[src/rtl/keypad_pkg.sv]
// -----------------------------------------------------------------------------
// keypad_pkg
//
// Shared types and constants for the 4x4 hex keypad scanner.
//   state_t        : debounce FSM states (IDLE, PRESS_DB, HELD, REL_DB)
//   scan_result_t  : classification of one full keypad scan (NONE, SINGLE, MULTI)
//   scan_class_t   : scan classification plus the hex code of a SINGLE key
//   CODE_MAP       : hex code for keypad position (row r, column c) at index r*4+c
//   classify_scan  : turns a 16-bit "key is low" mask into a scan_class_t
// -----------------------------------------------------------------------------
package keypad_pkg;

    typedef enum logic [1:0] {
        IDLE     = 2'd0,
        PRESS_DB = 2'd1,
        HELD     = 2'd2,
        REL_DB   = 2'd3
    } state_t;

    typedef enum logic [1:0] {
        NONE   = 2'd0,
        SINGLE = 2'd1,
        MULTI  = 2'd2
    } scan_result_t;

    typedef struct packed {
        scan_result_t result;
        logic [3:0]   code;
    } scan_class_t;

    // Packed MSB-first, so the literal reads bottom row first:
    //   r3: E 0 F D   r2: 7 8 9 C   r1: 4 5 6 B   r0: 1 2 3 A
    // Index r*4+c selects the code for row r, column c.
    localparam logic [15:0][3:0] CODE_MAP = {
        4'hD, 4'hF, 4'h0, 4'hE,
        4'hC, 4'h9, 4'h8, 4'h7,
        4'hB, 4'h6, 4'h5, 4'h4,
        4'hA, 4'h3, 4'h2, 4'h1
    };

    // low_mask[r*4+c] is 1 when row r read low while column c was driven.
    // The code field is only meaningful when the result is SINGLE.
    function automatic scan_class_t classify_scan(input logic [15:0] low_mask);
        scan_class_t cls;
        int unsigned hits;
        cls.result = NONE;
        cls.code   = 4'h0;
        hits       = 0;
        for (int i = 0; i < 16; i++) begin
            if (low_mask[i]) begin
                hits++;
                cls.code = CODE_MAP[i];
            end
        end
        if (hits == 1) begin
            cls.result = SINGLE;
        end else if (hits > 1) begin
            cls.result = MULTI;
        end
        return cls;
    endfunction

endpackage

[src/rtl/keypad_debounce_fsm.sv]
// -----------------------------------------------------------------------------
// keypad_debounce_fsm
//
// Qualifies keypad presses and releases over consecutive full-scan results and
// keeps the two most recent accepted key codes for the hex display.
//
// Ports:
//   clk         in   system clock
//   reset       in   synchronous active-high reset
//   scan_done   in   one-clk strobe: scan_result/scan_code describe a full scan
//   scan_result in   NONE / SINGLE / MULTI for the completed scan
//   scan_code   in   hex code of the key when scan_result is SINGLE
//   key_code    out  hex code of the last accepted key
//   key_valid   out  one-clk pulse, the cycle after the accepting scan strobe
//   key_down    out  high while an accepted key is held (HELD or REL_DB)
//   value       out  {previous key_code, newest key_code}
//
// Parameters:
//   DEBOUNCE    consecutive identical scans required to accept press/release
// -----------------------------------------------------------------------------
module keypad_debounce_fsm
    import keypad_pkg::*;
#(
    parameter int DEBOUNCE = 4
) (
    input  logic         clk,
    input  logic         reset,
    input  logic         scan_done,
    input  scan_result_t scan_result,
    input  logic [3:0]   scan_code,
    output logic [3:0]   key_code,
    output logic         key_valid,
    output logic         key_down,
    output logic [7:0]   value
);

    localparam int            CW      = $clog2(DEBOUNCE + 1);
    localparam logic [CW-1:0] DB_MAX  = CW'(DEBOUNCE);
    localparam logic [CW-1:0] CNT_ONE = CW'(1);

    state_t        state_reg, state_next;
    logic [CW-1:0] count_reg, count_next, count_inc;
    logic [3:0]    cand_reg, cand_next;
    logic [3:0]    key_code_reg;
    logic [7:0]    value_reg;
    logic          key_valid_reg;
    logic          accept;

    // Saturating increment: the count never exceeds DEBOUNCE.
    assign count_inc = (count_reg >= DB_MAX) ? DB_MAX : count_reg + CNT_ONE;

    // State and datapath registers.
    always_ff @(posedge clk) begin
        if (reset) begin
            state_reg     <= IDLE;
            count_reg     <= '0;
            cand_reg      <= 4'h0;
            key_code_reg  <= 4'h0;
            value_reg     <= 8'h00;
            key_valid_reg <= 1'b0;
        end else begin
            state_reg     <= state_next;
            count_reg     <= count_next;
            cand_reg      <= cand_next;
            key_valid_reg <= accept;
            if (accept) begin
                key_code_reg <= cand_next;
                value_reg    <= {value_reg[3:0], cand_next};
            end
        end
    end

    // Next-state logic. Only a scan strobe can move the FSM. The count is
    // compared after it has been updated, so DEBOUNCE=1 accepts or releases
    // on the very first qualifying scan without lingering in a DB state.
    always_comb begin
        state_next = state_reg;
        count_next = count_reg;
        cand_next  = cand_reg;
        accept     = 1'b0;
        if (scan_done) begin
            unique case (state_reg)
                IDLE: begin
                    if (scan_result == SINGLE) begin
                        cand_next  = scan_code;
                        count_next = CNT_ONE;
                        if (CNT_ONE >= DB_MAX) begin
                            state_next = HELD;
                            count_next = '0;
                            accept     = 1'b1;
                        end else begin
                            state_next = PRESS_DB;
                        end
                    end
                end
                PRESS_DB: begin
                    if (scan_result == SINGLE) begin
                        if (scan_code == cand_reg) begin
                            count_next = count_inc;
                        end else begin
                            // A different single key restarts qualification.
                            cand_next  = scan_code;
                            count_next = CNT_ONE;
                        end
                        if (count_next >= DB_MAX) begin
                            state_next = HELD;
                            count_next = '0;
                            accept     = 1'b1;
                        end
                    end else begin
                        state_next = IDLE;
                        count_next = '0;
                    end
                end
                HELD: begin
                    // Rollover to another key (SINGLE or MULTI) is ignored
                    // until the pad goes fully quiet.
                    if (scan_result == NONE) begin
                        count_next = CNT_ONE;
                        if (CNT_ONE >= DB_MAX) begin
                            state_next = IDLE;
                            count_next = '0;
                        end else begin
                            state_next = REL_DB;
                        end
                    end
                end
                REL_DB: begin
                    if (scan_result == NONE) begin
                        count_next = count_inc;
                        if (count_next >= DB_MAX) begin
                            state_next = IDLE;
                            count_next = '0;
                        end
                    end else begin
                        state_next = HELD;
                        count_next = '0;
                    end
                end
                default: begin
                    state_next = IDLE;
                    count_next = '0;
                end
            endcase
        end
    end

    // Outputs. key_down is a pure function of state; the rest are registers.
    always_comb begin
        key_down  = (state_reg == HELD) || (state_reg == REL_DB);
        key_valid = key_valid_reg;
        key_code  = key_code_reg;
        value     = value_reg;
    end

endmodule

[src/rtl/keypad_hex_scanner.sv]
// -----------------------------------------------------------------------------
// keypad_hex_scanner
//
// Scans a 4x4 hex keypad matrix one column at a time, synchronizes and records
// the row lines, classifies every full scan and hands it to the debounce FSM.
// The 8-bit value output plugs straight into the 7-segment hex display driver.
//
// Ports:
//   clk        in   system clock
//   reset      in   synchronous active-high reset
//   row_n      in   [3:0] keypad rows, active-low, asynchronous to clk
//   col_n      out  [3:0] keypad column drive, exactly one bit low
//   key_code   out  [3:0] hex code of the last accepted key
//   key_valid  out  one-clk pulse when a new key is accepted
//   key_down   out  high while an accepted key is held
//   value      out  [7:0] {previous key, newest key}
//
// Parameters:
//   PRESCALE   clk cycles each column is driven (>= 2)
//   DEBOUNCE   consecutive identical full scans to accept press/release (>= 1)
// -----------------------------------------------------------------------------
module keypad_hex_scanner
    import keypad_pkg::*;
#(
    parameter int PRESCALE = 8000,
    parameter int DEBOUNCE = 4
) (
    input  logic       clk,
    input  logic       reset,
    input  logic [3:0] row_n,
    output logic [3:0] col_n,
    output logic [3:0] key_code,
    output logic       key_valid,
    output logic       key_down,
    output logic [7:0] value
);

    localparam int            PW         = (PRESCALE > 1) ? $clog2(PRESCALE) : 1;
    localparam logic [PW-1:0] PRESC_LAST = PW'(PRESCALE - 1);

    logic [PW-1:0]   presc_reg;
    logic            tick;
    logic [1:0]      col_idx_reg;
    logic [3:0]      row_meta_reg;
    logic [3:0]      row_s_reg;
    logic [3:0][3:0] scan_rows;     // scan_rows[c] = row sample for column c
    logic [15:0]     low_mask;      // low_mask[r*4+c] = key (r,c) read low
    logic            scan_done;
    scan_class_t     scan_cls;

    // Two-flop synchronizer; idle (all rows high) after reset.
    always_ff @(posedge clk) begin
        if (reset) begin
            row_meta_reg <= 4'hF;
            row_s_reg    <= 4'hF;
        end else begin
            row_meta_reg <= row_n;
            row_s_reg    <= row_meta_reg;
        end
    end

    // Column dwell timer: one tick every PRESCALE clocks.
    assign tick = (presc_reg == PRESC_LAST);

    always_ff @(posedge clk) begin
        if (reset) begin
            presc_reg <= '0;
        end else if (tick) begin
            presc_reg <= '0;
        end else begin
            presc_reg <= presc_reg + PW'(1);
        end
    end

    // The row sample for the current column is taken on the tick, i.e. at the
    // end of its dwell, so the pad and synchronizer have had time to settle.
    always_ff @(posedge clk) begin
        if (reset) begin
            col_idx_reg <= 2'd0;
        end else if (tick) begin
            col_idx_reg <= col_idx_reg + 2'd1;
        end
    end

    assign col_n = ~(4'b0001 << col_idx_reg);

    // Columns 0..2 are held in accumulators; column 3 is taken live from the
    // synchronizer on the completing tick so the result is classified and
    // presented to the FSM in that same cycle.
    generate
        for (genvar gi = 0; gi < 3; gi++) begin : g_col_acc
            logic [3:0] col_acc_reg;
            always_ff @(posedge clk) begin
                if (reset) begin
                    col_acc_reg <= 4'hF;
                end else if (tick && (col_idx_reg == 2'(gi))) begin
                    col_acc_reg <= row_s_reg;
                end
            end
            assign scan_rows[gi] = col_acc_reg;
        end
    endgenerate

    assign scan_rows[3] = row_s_reg;

    // Flatten to one bit per keypad position, row-major, active-high.
    generate
        for (genvar gi = 0; gi < 16; gi++) begin : g_low_mask
            assign low_mask[gi] = ~scan_rows[gi % 4][gi / 4];
        end
    endgenerate

    assign scan_done = tick && (col_idx_reg == 2'd3);
    assign scan_cls  = classify_scan(low_mask);

    keypad_debounce_fsm #(
        .DEBOUNCE (DEBOUNCE)
    ) u_debounce_fsm (
        .clk         (clk),
        .reset       (reset),
        .scan_done   (scan_done),
        .scan_result (scan_cls.result),
        .scan_code   (scan_cls.code),
        .key_code    (key_code),
        .key_valid   (key_valid),
        .key_down    (key_down),
        .value       (value)
    );

endmodule

[config.mk]
export PLATFORM = asap7
export DESIGN_NAME = keypad_hex_scanner
export DESIGN_NICKNAME = d
export VERILOG_FILES = /design/src/rtl/keypad_pkg.sv /design/src/rtl/keypad_debounce_fsm.sv /design/src/rtl/keypad_hex_scanner.sv
export SDC_FILE = /design/constraint.sdc
export NUM_CORES = 1
export LEC_CHECK = 0
export BUFFER_PORTS_ARGS = -buffer_cell BUFx2_ASAP7_75t_R
export CORE_MARGIN = 2
export CORE_UTILIZATION = 45
export CORNER = BC
export CTS_BUF_LIST = BUFx4_ASAP7_75t_R BUFx8_ASAP7_75t_R
export CTS_CLUSTER_SIZE = 16
export DETAILED_ROUTE_END_ITERATION = 12
export SETUP_SLACK_MARGIN = 40.0
export SLEW_MARGIN = 0
export SYNTH_ARGS = -nofsm -noshare
export SYNTH_HDL_FRONTEND = slang
export SYNTH_SLANG_ARGS = --single-unit
[constraint.sdc]
# times in ps, capacitances in fF
create_clock -name clk -period 1720 [get_ports clk]
set_clock_uncertainty 20 [all_clocks]
set_input_delay 258 -clock clk [delete_from_list [all_inputs] [get_ports clk]]
set_output_delay 258 -clock clk [all_outputs]
set_load 2 [all_outputs]
==> summary.md, run 1 <==
| Metric | Value |
|---|---|
| Status | finished clean |
| WP buf/inv | 1 |
| Worst R2R Start | g_col_acc[1].col_acc_reg[0] |
| Final hold slack | 9.05 ps |
| Crit path required time | 1738 ps |
| Post-synth top area share | 29.8% |
| First-pass GRT wire length | 1460 µm |
| Final worst slack | 1113 ps |
| WL M3 | 419 µm |
| Synth Cell Area | 50.9 µm² |
| Maximum clock frequency | 1650 MHz |
| Die Wd | 14.6 µm |
| Crit Path Class | reg -> reg |
| Syn nets | 418 |
| DR WL M4 | 55 µm |
| RSZ-0062 raised after global routing | no |
| Minimum clock period | 607 ps |
| Core area | 108 µm² |
| Clock Path Buffers | 2 |
| Die footprint | 214 µm² |
| ANT nets after route | 0 |
| Ys async rst share | 0% |
| Ports | 24 |
| Sequential share of the synthesized area | 29.8% |
| Share of layout cells above drive strength 1 | 30.2% |
| Pwr dens | 1520 nW/µm² |
| Area grow syn2layout | 5.71% |
| # setup viols final | 0 |
| Post-CTS setup buffer count | 0 |
| Antenna diodes | 0 |
| Leakage | 37.6 nW |
| Initial Utilization | 47.1% |
| Crit share post-route | 35.3% |
| R2R cell count | 16 |
| Vias | 3396 |
| Dominant cell by count in the synthesized netlist | DFFHQNx1 |
| CTS buffer count | 5 |
| Worst hold path class | reg -> reg |
| Max reg flops | 13 |
| Largest net degree at the start of global routing | 26 |
| Reg2reg end | u_debounce_fsm.value[4] |
| Setup_tns | 0 ps |
| Final core utilization | 49.8% |
| Final RePlAce weighted congestion | 0.546 |
| Critical Path Sink Type | flop |
| Dominant cells by area after synthesis | DFFHQNx1 (30%), NAND2x1 (7.6%), AO21x1 (7.1%), XNOR2x2 (5.7%), AND3x1 (4.3%) |
| Crit path to | u_debounce_fsm.value[4] |
| Max Transition Viols Final | 0 |
| WL M2 | 380 µm |
| H-tree depth | 2 |
| Synth area leader | DFFHQNx1 |
| Cells after synthesis | 409 |
| DRT Wirelength | 876 µm |
| Clock root cell | BUFx4 |
| Peak supply drop | 0.000555 V |
| # DRC | 0 |
| DP HPWL | 689 µm |
| Slew @ Worst Pin | 127 ps |
| Number of global-route vias before repair | 3130 |
| Delay-heaviest family, CP | XOR/XNOR gates |
| Cell depth of the worst setup path | 16 |
| Hold_buf cts | 0 |
| Via/cell ratio | 6.89 |
| CP startpoint | g_col_acc[1].col_acc_reg[0] |
| Ys flop type | DFFHQNx1 |
| Commonest cells post-synth | DFFHQNx1 (52), NAND2x1 (44), AO21x1 (41) |
| # clock sinks | 52 |
| Startpoint class of the critical path | flop |
| Pre-CTS setup slack | 1112 ps |
| Later-pin clock latency in the skew report | 46 ps |
| Setup slack, reg-to-reg | 1113 ps |
| Cells along the critical path | XOR2x2 -> XNOR2x2 -> FAx1 -> XOR2x1 -> XNOR2x2 -> FAx1 -> INVx1 -> XNOR2x2 -> XOR2x2 -> XNOR2x1 -> XNOR2x2 -> OR4x1 -> AND4x1 -> OA21x2 -> NAND2x1 -> OA211x2 |
| Unique masters post-synth | 43 |
| Critical path's most frequent cell | XNOR2x2 |
| Max Cap Violations | 0 |
| Nets@finish | 425 |
| DR iter-0 viols | 47 |
| Tot Pwr | 81.6 µW |
| Max-slew headroom | 60.5% |
| Count of final hold-check violations | 0 |
| Clock-pin slew on the worst setup and hold paths | 23 ps |
| CP max stage delay | 76 ps |
| Num rows | 38 |
| CTS tree | done |
| Post-DR wirelength/cell | 1.78 µm |
| Port-buffer cells | 23 |
| Synth Warn # | 1 |
| GRT Util Overall | 5.07% |
| Cts repair resizes | 0 |
| DIE HEIGHT | 14.6 µm |
| Remaining global-route overflow | 0 |
| Yosys reg bits | 52 |
| Avg Cell Area, Syn | 0.124 µm² |
| Worst path slowest cell | FAx1 |
| Worst-path maximum fanout | 12 |
| Critical Path AT | 625 ps |
| DR pass1 iterations | 4 |
[where the power goes]
part	total [mW]	switching [mW]	internal [mW]
Clock	0.0257	0.0170	0.00865
Combinational	0.00959	0.00482	0.00474
Sequential	0.0464	0.000679	0.0457
Total	0.0816	0.0225	0.0591
[per-layer routing]
layer / track usage [%] / vias up / share of wire, %
M2: 11.9 / 1845 / 43
M7: 0 / - / 0
M6: 0 / 0 / 0
M5: 1.02 / 0 / 2.3
M3: 9.92 / 123 / 48
M1: - / 1403 / -
M4: 1.75 / 25 / 6.3
[per-stage QoR]
step | instance area [µm²] | cells
3_3_place_gp | 52.7 | 485
4_1_cts | 53.8 | 493
2_1_floorplan | 50.9 | 409
3_5_place_dp | 52.7 | 485
5_1_grt | 53.8 | 493
6_report | 53.8 | 493
[layout make-up]
| class | instances | area [µm²] |
|---|---|---|
| clock buffer | 5 | 0.510 |
| clock inverter | 3 | 0.525 |
| fill | 623 | 54.3 |
| inverter | 38 | 1.68 |
| multi-input combinational | 296 | 32.0 |
| sequential | 52 | 15.2 |
| tap | 76 | 2.22 |
| timing repair buffer | 23 | 1.68 |
[cell usage in the layout (no fill, tap or decap), drive strengths merged]
cell     count
AOI221       1
OA211       12
XNOR2       21
AND3        26
NOR2        13
MAJ          6
OR4          8
OR2         16
BUF         28
NAND3        3
AO211        2
OA21         7
INV         40
FA           3
AOI21        7
NOR3         1
NAND2       44
AND4         1
OR5          2
AND2        20
AO22         2
XOR2         7
AND5         2
OR3         24
DFFHQN      52
AOI22        5
CKINVDC      1
AO32         7
OA33         1
OAI21        6
AOI211       3
AO221        1
AO21        42
AO31         3
[kinds of logic after synthesis]
group	after synthesis	share of synthesized area, %
flip-flops	52	29.8
buffers and inverters	61	7.28
adder cells (fa/ha/maj)	9	2.75
XOR/XNOR	28	8.94
AND/OR/NAND/NOR	160	28.9
AO/OA/AOI/OAI	99	22.3
[how the worst min path moves through the flow]
stage / startpoint / endpoint / slack (ps) / cells past startpoint
after floorplan: row_meta_reg[0] / row_s_reg[0] / 10 / 1
after global placement: row_meta_reg[2] / row_s_reg[2] / 11 / 1
after detailed placement: row_meta_reg[2] / row_s_reg[2] / 11 / 1
after CTS: row_meta_reg[2] / row_s_reg[2] / 9 / 1
after global routing: row_meta_reg[2] / row_s_reg[2] / 11 / 1
final: row_meta_reg[2] / row_s_reg[2] / 9 / 1
(Power assumes the default switching activity.)
==> inputs of run 2 (changes only) <==
Settings changed: PLACE_DENSITY set to 0.66.
Clock period 1720 ps to 520 ps, I/O delays scaled along.
==> run 2 against run 1 <==
  * Clock-buffer cell count is 1 higher
  * Cell count is 5.5% higher
  * Setup slack worse by 1100 ps
  * Total power grew to 3.3 times the previous value
  * Critical endpoint is now u_debounce_fsm.key_code[1]
  * Routed wire length is 1.1% higher
  * Largest power group unchanged
  * Die area stayed put
  * Highest routed layer unchanged
  * Via count is 3.1% higher
  * Sequential share of layout area is 1.2 points lower
==> summary.md, run 2 (synthesized netlist as in run 1, its figures left out) <==
| Metric | Value |
|---|---|
| Most frequent cells in the layout | DFFHQNx1 (51), NAND2x1 (43), AO21x1 (41) (was DFFHQNx1 (52), NAND2x1 (44), AO21x1 (41)) |
| ANT nets after route | 0 (unchanged) |
| # clock sinks | 52 (unchanged) |
| Remaining global-route overflow | 0 (unchanged) |
| Count of final hold-check violations | 0 (unchanged) |
| Hold depth | 1 (unchanged) |
| DP HPWL | 693 µm (was 689 µm) |
| Post-DR wirelength/cell | 1.70 µm (was 1.78 µm) |
| Largest net degree at the start of global routing | 26 (unchanged) |
| Critical path's most frequent cell | XNOR2x2 (unchanged) |
| Startpoint class of the critical path | flop (unchanged) |
| Critical Path AT | 527 ps (was 625 ps) |
| Final worst slack | 5.22 ps (was 1113 ps) |
| Clock Path Buffers | 2 (unchanged) |
| H-tree depth | 2 (unchanged) |
| Share of layout cells above drive strength 1 | 35.6% (was 30.2%) |
| Pwr dens | 4840 nW/µm² (was 1520 nW/µm²) |
| Reg2reg end | u_debounce_fsm.key_code[1] (was u_debounce_fsm.value[4]) |
| # setup viols final | 0 (unchanged) |
| Number of global-route vias before repair | 3235 (was 3130) |
| DR iter-0 viols | 72 (was 47) |
| Nets@finish | 452 (was 425) |
| Status | finished clean (unchanged) |
| Cells along the critical path | XOR2x2 -> XNOR2x2 -> FAx1 -> XOR2x2 -> XNOR2x2 -> FAx1 -> INVx1 -> XNOR2x2 -> XOR2x2 -> XNOR2x1 -> XNOR2x2 -> OR4x1 -> AND4x1 -> OA21x2 -> BUFx3 -> AND2x4 -> AOI211x1 (was XOR2x2 -> XNOR2x2 -> FAx1 -> XOR2x1 -> XNOR2x2 -> FAx1 -> INVx1 -> XNOR2x2 -> XOR2x2 -> XNOR2x1 -> XNOR2x2 -> OR4x1 -> AND4x1 -> OA21x2 -> NAND2x1 -> OA211x2) |
| Worst-path maximum fanout | 6 (was 12) |
| Commonest non-fill, non-tap cell in the layout | DFFHQNx1 (unchanged) |
| DIE HEIGHT | 14.6 µm (unchanged) |
| Max Cap Violations | 0 (unchanged) |
| Slew @ Worst Pin | 132 ps (was 127 ps) |
| CP max stage delay | 46 ps (was 76 ps) |
| Peak supply drop | 0.00349 V (was 0.000555 V) |
| Hold path startpoint | row_meta_reg[3] (was row_meta_reg[2]) |
| Pre-CTS setup slack | -3.57 ps (was 1112 ps) |
| Delay-heaviest family, CP | XOR/XNOR gates (unchanged) |
| Maximum clock frequency | 1940 MHz (was 1650 MHz) |
| Core area | 108 µm² (unchanged) |
| Max Transition Viols Final | 0 (unchanged) |
| Crit Path Class | reg -> reg (unchanged) |
| Crit path required time | 533 ps (was 1738 ps) |
| # DRC | 0 (unchanged) |
| Final RePlAce weighted congestion | 0.559 (was 0.546) |
| Final core utilization | 52.0% (was 49.8%) |
| Worst R2R Start | g_col_acc[1].col_acc_reg[0] (unchanged) |
| R2R cell count | 17 (was 16) |
| Via/cell ratio | 6.73 (was 6.89) |
| Worst path slowest cell | DFFHQNx2 (was FAx1) |
| Tot Pwr | 272 µW (was 81.6 µW) |
| Max reg flops | 13 (unchanged) |
| Worst hold path class | reg -> reg (unchanged) |
| Antenna diodes | 0 (unchanged) |
| RSZ-0062 raised after global routing | yes (was no) |
| First-pass GRT wire length | 1450 µm (was 1460 µm) |
| GRT Util Overall | 5.00% (was 5.07%) |
| CTS tree | done (unchanged) |
| Die footprint | 214 µm² (unchanged) |
| Port-buffer cells | 23 (unchanged) |
| Max-slew headroom | 58.8% (was 60.5%) |
| Later-pin clock latency in the skew report | 44 ps (was 46 ps) |
| Crit share post-route | 99.0% (was 35.3%) |
| DR pass1 iterations | 4 (unchanged) |
| # fillers | 582 (was 623) |
| Initial Utilization | 47.1% (unchanged) |
| Vias | 3500 (was 3396) |
| Num rows | 38 (unchanged) |
| Minimum clock period | 515 ps (was 607 ps) |
| Ports | 24 (unchanged) |
| Critical Path Sink Type | flop (unchanged) |
| Setup slack, reg-to-reg | 5 ps (was 1113 ps) |
| CTS buffer count | 5 (unchanged) |
| WP buf/inv | 2 (was 1) |
| Clock root cell | BUFx4 (unchanged) |
| Die Wd | 14.6 µm (unchanged) |
| Clock-pin slew on the worst setup and hold paths | 22 ps (was 23 ps) |
| DR WL M4 | 53 µm (was 55 µm) |
| WL M2 | 371 µm (was 380 µm) |
| WL M3 | 449 µm (was 419 µm) |
| Leakage | 40.8 nW (was 37.6 nW) |
| DRT Wirelength | 886 µm (was 876 µm) |
| Area grow syn2layout | 10.5% (was 5.71%) |
| Worst Hold Endpoint | row_s_reg[3] (was row_s_reg[2]) |
==> run 2: how the worst max path moves through the flow <==
stage / from / endpoint / slack [ps] / cells after the start
after CTS: g_col_acc[1].col_acc_reg[0] / u_debounce_fsm.key_code[1] / 3 / 17
after global routing: g_col_acc[1].col_acc_reg[0] / u_debounce_fsm.key_code[1] / -9 / 16
after floorplan: g_col_acc[1].col_acc_reg[0] / u_debounce_fsm.count_reg[1] / -48 / 17
after global placement: g_col_acc[1].col_acc_reg[0] / u_debounce_fsm.key_code[0] / 3 / 16
after detailed placement: g_col_acc[1].col_acc_reg[0] / u_debounce_fsm.value[3] / -4 / 16
final: g_col_acc[1].col_acc_reg[0] / u_debounce_fsm.key_code[1] / 5 / 17
==> run 2: what timing repair did <==
action	in CTS	in global routing
setup buffers	8	2
pin swaps	8	11
setup endpoints to repair	17	17
hold buffers	0	0
cloned	1	0
gates resized for setup	1	2
==> run 2: cell type report <==
class | instances | area [µm²] | area share (%)
Clock buffer | 6 | 0.612 | 1.09
Clock inverter | 2 | 0.190 | 0.337
Inverter | 38 | 1.68 | 2.98
Multi-Input combinational cell | 297 | 32.3 | 57.5
Sequential cell | 52 | 15.2 | 27.0
Tap cell | 76 | 2.22 | 3.94
Timing Repair Buffer | 49 | 4.01 | 7.13
==> run 2: per-stage QoR <==
step           cell area (µm²)  setup TNS [ps]  hold slack (ps)  std cells
6_report                  56.2               0             10.8        520
5_1_grt                   56.2           -81.2             12.4        520
4_1_cts                   56.0               0             11.1        518
3_5_place_dp              54.2           -10.4             10.6        501
3_3_place_gp              54.2               0             10.6        501
2_1_floorplan             50.9            -683             10.4        409
==> run 2: report_power, final <==
group	internal (mW)	switching, mW	total [mW]
logic	0.0194	0.0174	0.0368
clock network	0.0307	0.0516	0.0823
registers	0.151	0.00206	0.153
total	0.201	0.0711	0.272
==> run 2: layer usage <==
metal | GRT usage, % | part of all wire [%]
M7 | 0 | 0
M5 | 0.792 | 1.2
M6 | 0 | 0
M4 | 1.60 | 6.0
M2 | 11.4 | 42
M3 | 10.4 | 51
==> inputs of run 3 (changes only) <==
Settings changed: PLACE_DENSITY 0.66 to unset, PLACE_DENSITY_LB_ADDON set to 0.1.
==> run 3 against run 2 <==
  * Register-to-register slack gained 2 ps
  * Cell count shrank 0.38%
  * Critical path type unchanged
  * Clock-buffer cell count shrank 1
  * Routed wire length grew 2.0%
  * Non-clock buffer count shrank 2
  * Combinational power shrank 1%
  * First-iteration DRC count shrank 11%
  * Setup slack gained 2.0 ps
  * Highest routed layer unchanged
  * Maximum frequency grew 0.39%
  * Clock power shrank 1%
==> summary.md, run 3 (synthesized netlist as in run 1, its figures left out) <==
| Metric | Value |
|---|---|
| Crit path required time | 534 ps (was 533 ps) |
| Grt M3 use | 9.96% (was 10.4%) |
| Max Transition Viols Final | 0 (unchanged) |
| H-tree depth | 2 (unchanged) |
| Area grow syn2layout | 10.1% (was 10.5%) |
| CP max stage delay | 46 ps (about the same) |
| Core area | 108 µm² (unchanged) |
| Internal power | 198 µW (was 201 µW) |
| Switching Share | 27.0% (was 26.1%) |
| Later-pin clock latency in the skew report | 46 ps (was 44 ps) |
| Clock share of power | 30.0% (was 30.2%) |
| Leakage | 40.7 nW (was 40.8 nW) |
| DP HPWL | 698 µm (was 693 µm) |
| M4 Usage GRT | 1.81% (was 1.60%) |
| Clock Path Buffers | 2 (unchanged) |
| Maximum clock frequency | 1950 MHz (was 1940 MHz) |
| DIE HEIGHT | 14.6 µm (unchanged) |
| Critical Path AT | 526 ps (was 527 ps) |
| Sequential Power Share | 56.6% (was 56.2%) |
| Worst hold path class | reg -> reg (unchanged) |
| Comb pwr share | 13.4% (was 13.5%) |
| Vias | 3487 (was 3500) |
| Initial Utilization | 47.1% (unchanged) |
| Most frequent cells in the layout | DFFHQNx1 (51), NAND2x1 (43), AO21x1 (40) (was DFFHQNx1 (51), NAND2x1 (43), AO21x1 (41)) |
| # fillers | 594 (was 582) |
| Final worst slack | 7.25 ps (was 5.22 ps) |
| # clock sinks | 52 (unchanged) |
| Max Cap Violations | 0 (unchanged) |
| CTS tree | done (unchanged) |
| Via/cell ratio | 6.73 (about the same) |
| Startpoint class of the critical path | flop (unchanged) |
| Grt peak-use layer | M2 (unchanged) |
| Final hold slack | 11.0 ps (was 10.8 ps) |
| RSZ-0062 raised after global routing | yes (unchanged) |
| WL M3 | 433 µm (was 449 µm) |
| Status | finished clean (unchanged) |
| Critical path's most frequent cell | XNOR2x2 (unchanged) |
| Post-DR wirelength/cell | 1.75 µm (was 1.70 µm) |
| # setup viols final | 0 (unchanged) |
| # DRC | 0 (unchanged) |
| Crit share post-route | 98.6% (was 99.0%) |
| Ports | 24 (unchanged) |
| Count of final hold-check violations | 0 (unchanged) |
| First-pass GRT wire length | 1460 µm (was 1450 µm) |
| Share of layout cells above drive strength 1 | 35.5% (was 35.6%) |
| Commonest non-fill, non-tap cell in the layout | DFFHQNx1 (unchanged) |
| Clock-pin slew on the worst setup and hold paths | 23 ps (was 22 ps) |
| Worst-path maximum fanout | 6 (unchanged) |
| Cells along the critical path | XOR2x2 -> XNOR2x2 -> FAx1 -> XOR2x2 -> XNOR2x2 -> FAx1 -> INVx1 -> XNOR2x2 -> XOR2x2 -> XNOR2x1 -> XNOR2x2 -> OA211x2 -> OR4x1 -> AO21x2 -> AO21x2 -> AOI211x1 (was XOR2x2 -> XNOR2x2 -> FAx1 -> XOR2x2 -> XNOR2x2 -> FAx1 -> INVx1 -> XNOR2x2 -> XOR2x2 -> XNOR2x1 -> XNOR2x2 -> OR4x1 -> AND4x1 -> OA21x2 -> BUFx3 -> AND2x4 -> AOI211x1) |
| Net Sw Power | 73.1 µW (was 71.1 µW) |
| Num rows | 38 (unchanged) |
| Max reg flops | 13 (unchanged) |
| Max-slew headroom | 61.0% (was 58.8%) |
| Minimum clock period | 513 ps (was 515 ps) |
| Remaining global-route overflow | 0 (unchanged) |
| Worst path slowest cell | DFFHQNx2 (unchanged) |
| Clock root cell | BUFx4 (unchanged) |
| Pre-CTS setup slack | -1.46 ps (was -3.57 ps) |
| Nets@finish | 450 (was 452) |
| Final RePlAce weighted congestion | 0.553 (was 0.559) |
| Largest net degree at the start of global routing | 26 (unchanged) |
| Peak supply drop | 0.00305 V (was 0.00349 V) |
| Slew @ Worst Pin | 125 ps (was 132 ps) |
| Number of global-route vias before repair | 3160 (was 3235) |
| Critical Path Sink Type | flop (unchanged) |
| Crit Path Class | reg -> reg (unchanged) |
| WL M2 | 391 µm (was 371 µm) |
| Port-buffer cells | 23 (unchanged) |
| M2 usage | 11.9% (was 11.4%) |
| CTS buffer count | 5 (unchanged) |
| Antenna diodes | 0 (unchanged) |
| DRT Wirelength | 904 µm (was 886 µm) |
| GRT Util Overall | 5.12% (was 5.00%) |
| Pwr dens | 4840 nW/µm² (about the same) |
| DR iter-0 viols | 64 (was 72) |
| Die footprint | 214 µm² (unchanged) |
| ANT nets after route | 0 (unchanged) |
| DR WL M4 | 57 µm (was 53 µm) |
| DR pass1 iterations | 3 (was 4) |
| Die Wd | 14.6 µm (unchanged) |
[run 3: changes by cell type in the layout (fill, tap and decap cells not counted), sizes merged]
cell	change
BUF	-3
INV	+1
[run 3: repair_timing]
| action | 4_1_cts | 5_1_grt |
|---|---|---|
| setup buffers | 2 | 5 |
| gates cloned | 1 | 0 |
| endpoints found under the hold margin | 0 | 0 |
| pin swaps | 7 | 8 |
| hold buffers | 0 | 0 |
| gates resized for setup | 3 | 0 |
| endpoints found under the setup margin | 17 | 17 |
[run 3: power groups by stage]
stage	Clock (mW)	Combinational, mW	Sequential [mW]
4_1_cts	0.0831	0.0358	0.153
3_3_place_gp	0	0.0347	0.159
3_5_place_dp	0	0.0348	0.159
2_1_floorplan	0	0.0321	0.159
6_report	0.0813	0.0363	0.153
5_1_grt	0.0878	0.0379	0.153
[run 3: worst max-delay path, delay by kind of cell, from the launching register on]
kind,cells,cell delay (ps)
buf+inv,1,16
xor+xnor,8,219
fa+ha+maj,2,80
flops,1,46
compound gates,4,87
simple gates,1,31
[run 3: through the flow]
stage	area [µm²]	util, %	power (mW)	setup TNS, ps	instances
final	56.0	51.8	0.271	0	518
after detailed placement	54.3	50.2	0.194	-3.71	502
after floorplan	50.9	-	0.191	-683	409
after CTS	55.5	51.4	0.272	0	513
after global placement	54.3	50.2	0.194	0	502
after global routing	56.0	51.8	0.279	-74.6	518
[run 3: final timing paths]
kind / end / cells past startpoint / startpoint / slack (ps)
worst max-delay path: u_debounce_fsm.key_code[1] / 16 / g_col_acc[1].col_acc_reg[0] / 7
worst min-delay path: row_s_reg[0] / 1 / row_meta_reg[0] / 11
worst min register to register: row_s_reg[0] / 1 / row_meta_reg[0] / 11
worst max register to register: u_debounce_fsm.key_code[1] / 16 / g_col_acc[1].col_acc_reg[0] / 7
[run 3: cell type report]
class	count	area (µm²)	share of cell area, %
clock buffers	5	0.510	0.912
clock inverters	3	0.277	0.495
inverters	38	1.68	3.00
multi-input cells	297	32.3	57.7
flip-flops and latches	52	15.2	27.1
well taps	76	2.22	3.96
repair buffers	47	3.83	6.85
[run 3: per-layer routing]
layer | share of wire, % | vias to the layer above
M7 | 0 | -
M6 | 0 | 0
M5 | 2.3 | 0
M4 | 6.3 | 25
M3 | 48 | 112
M2 | 43 | 1892
M1 | - | 1458
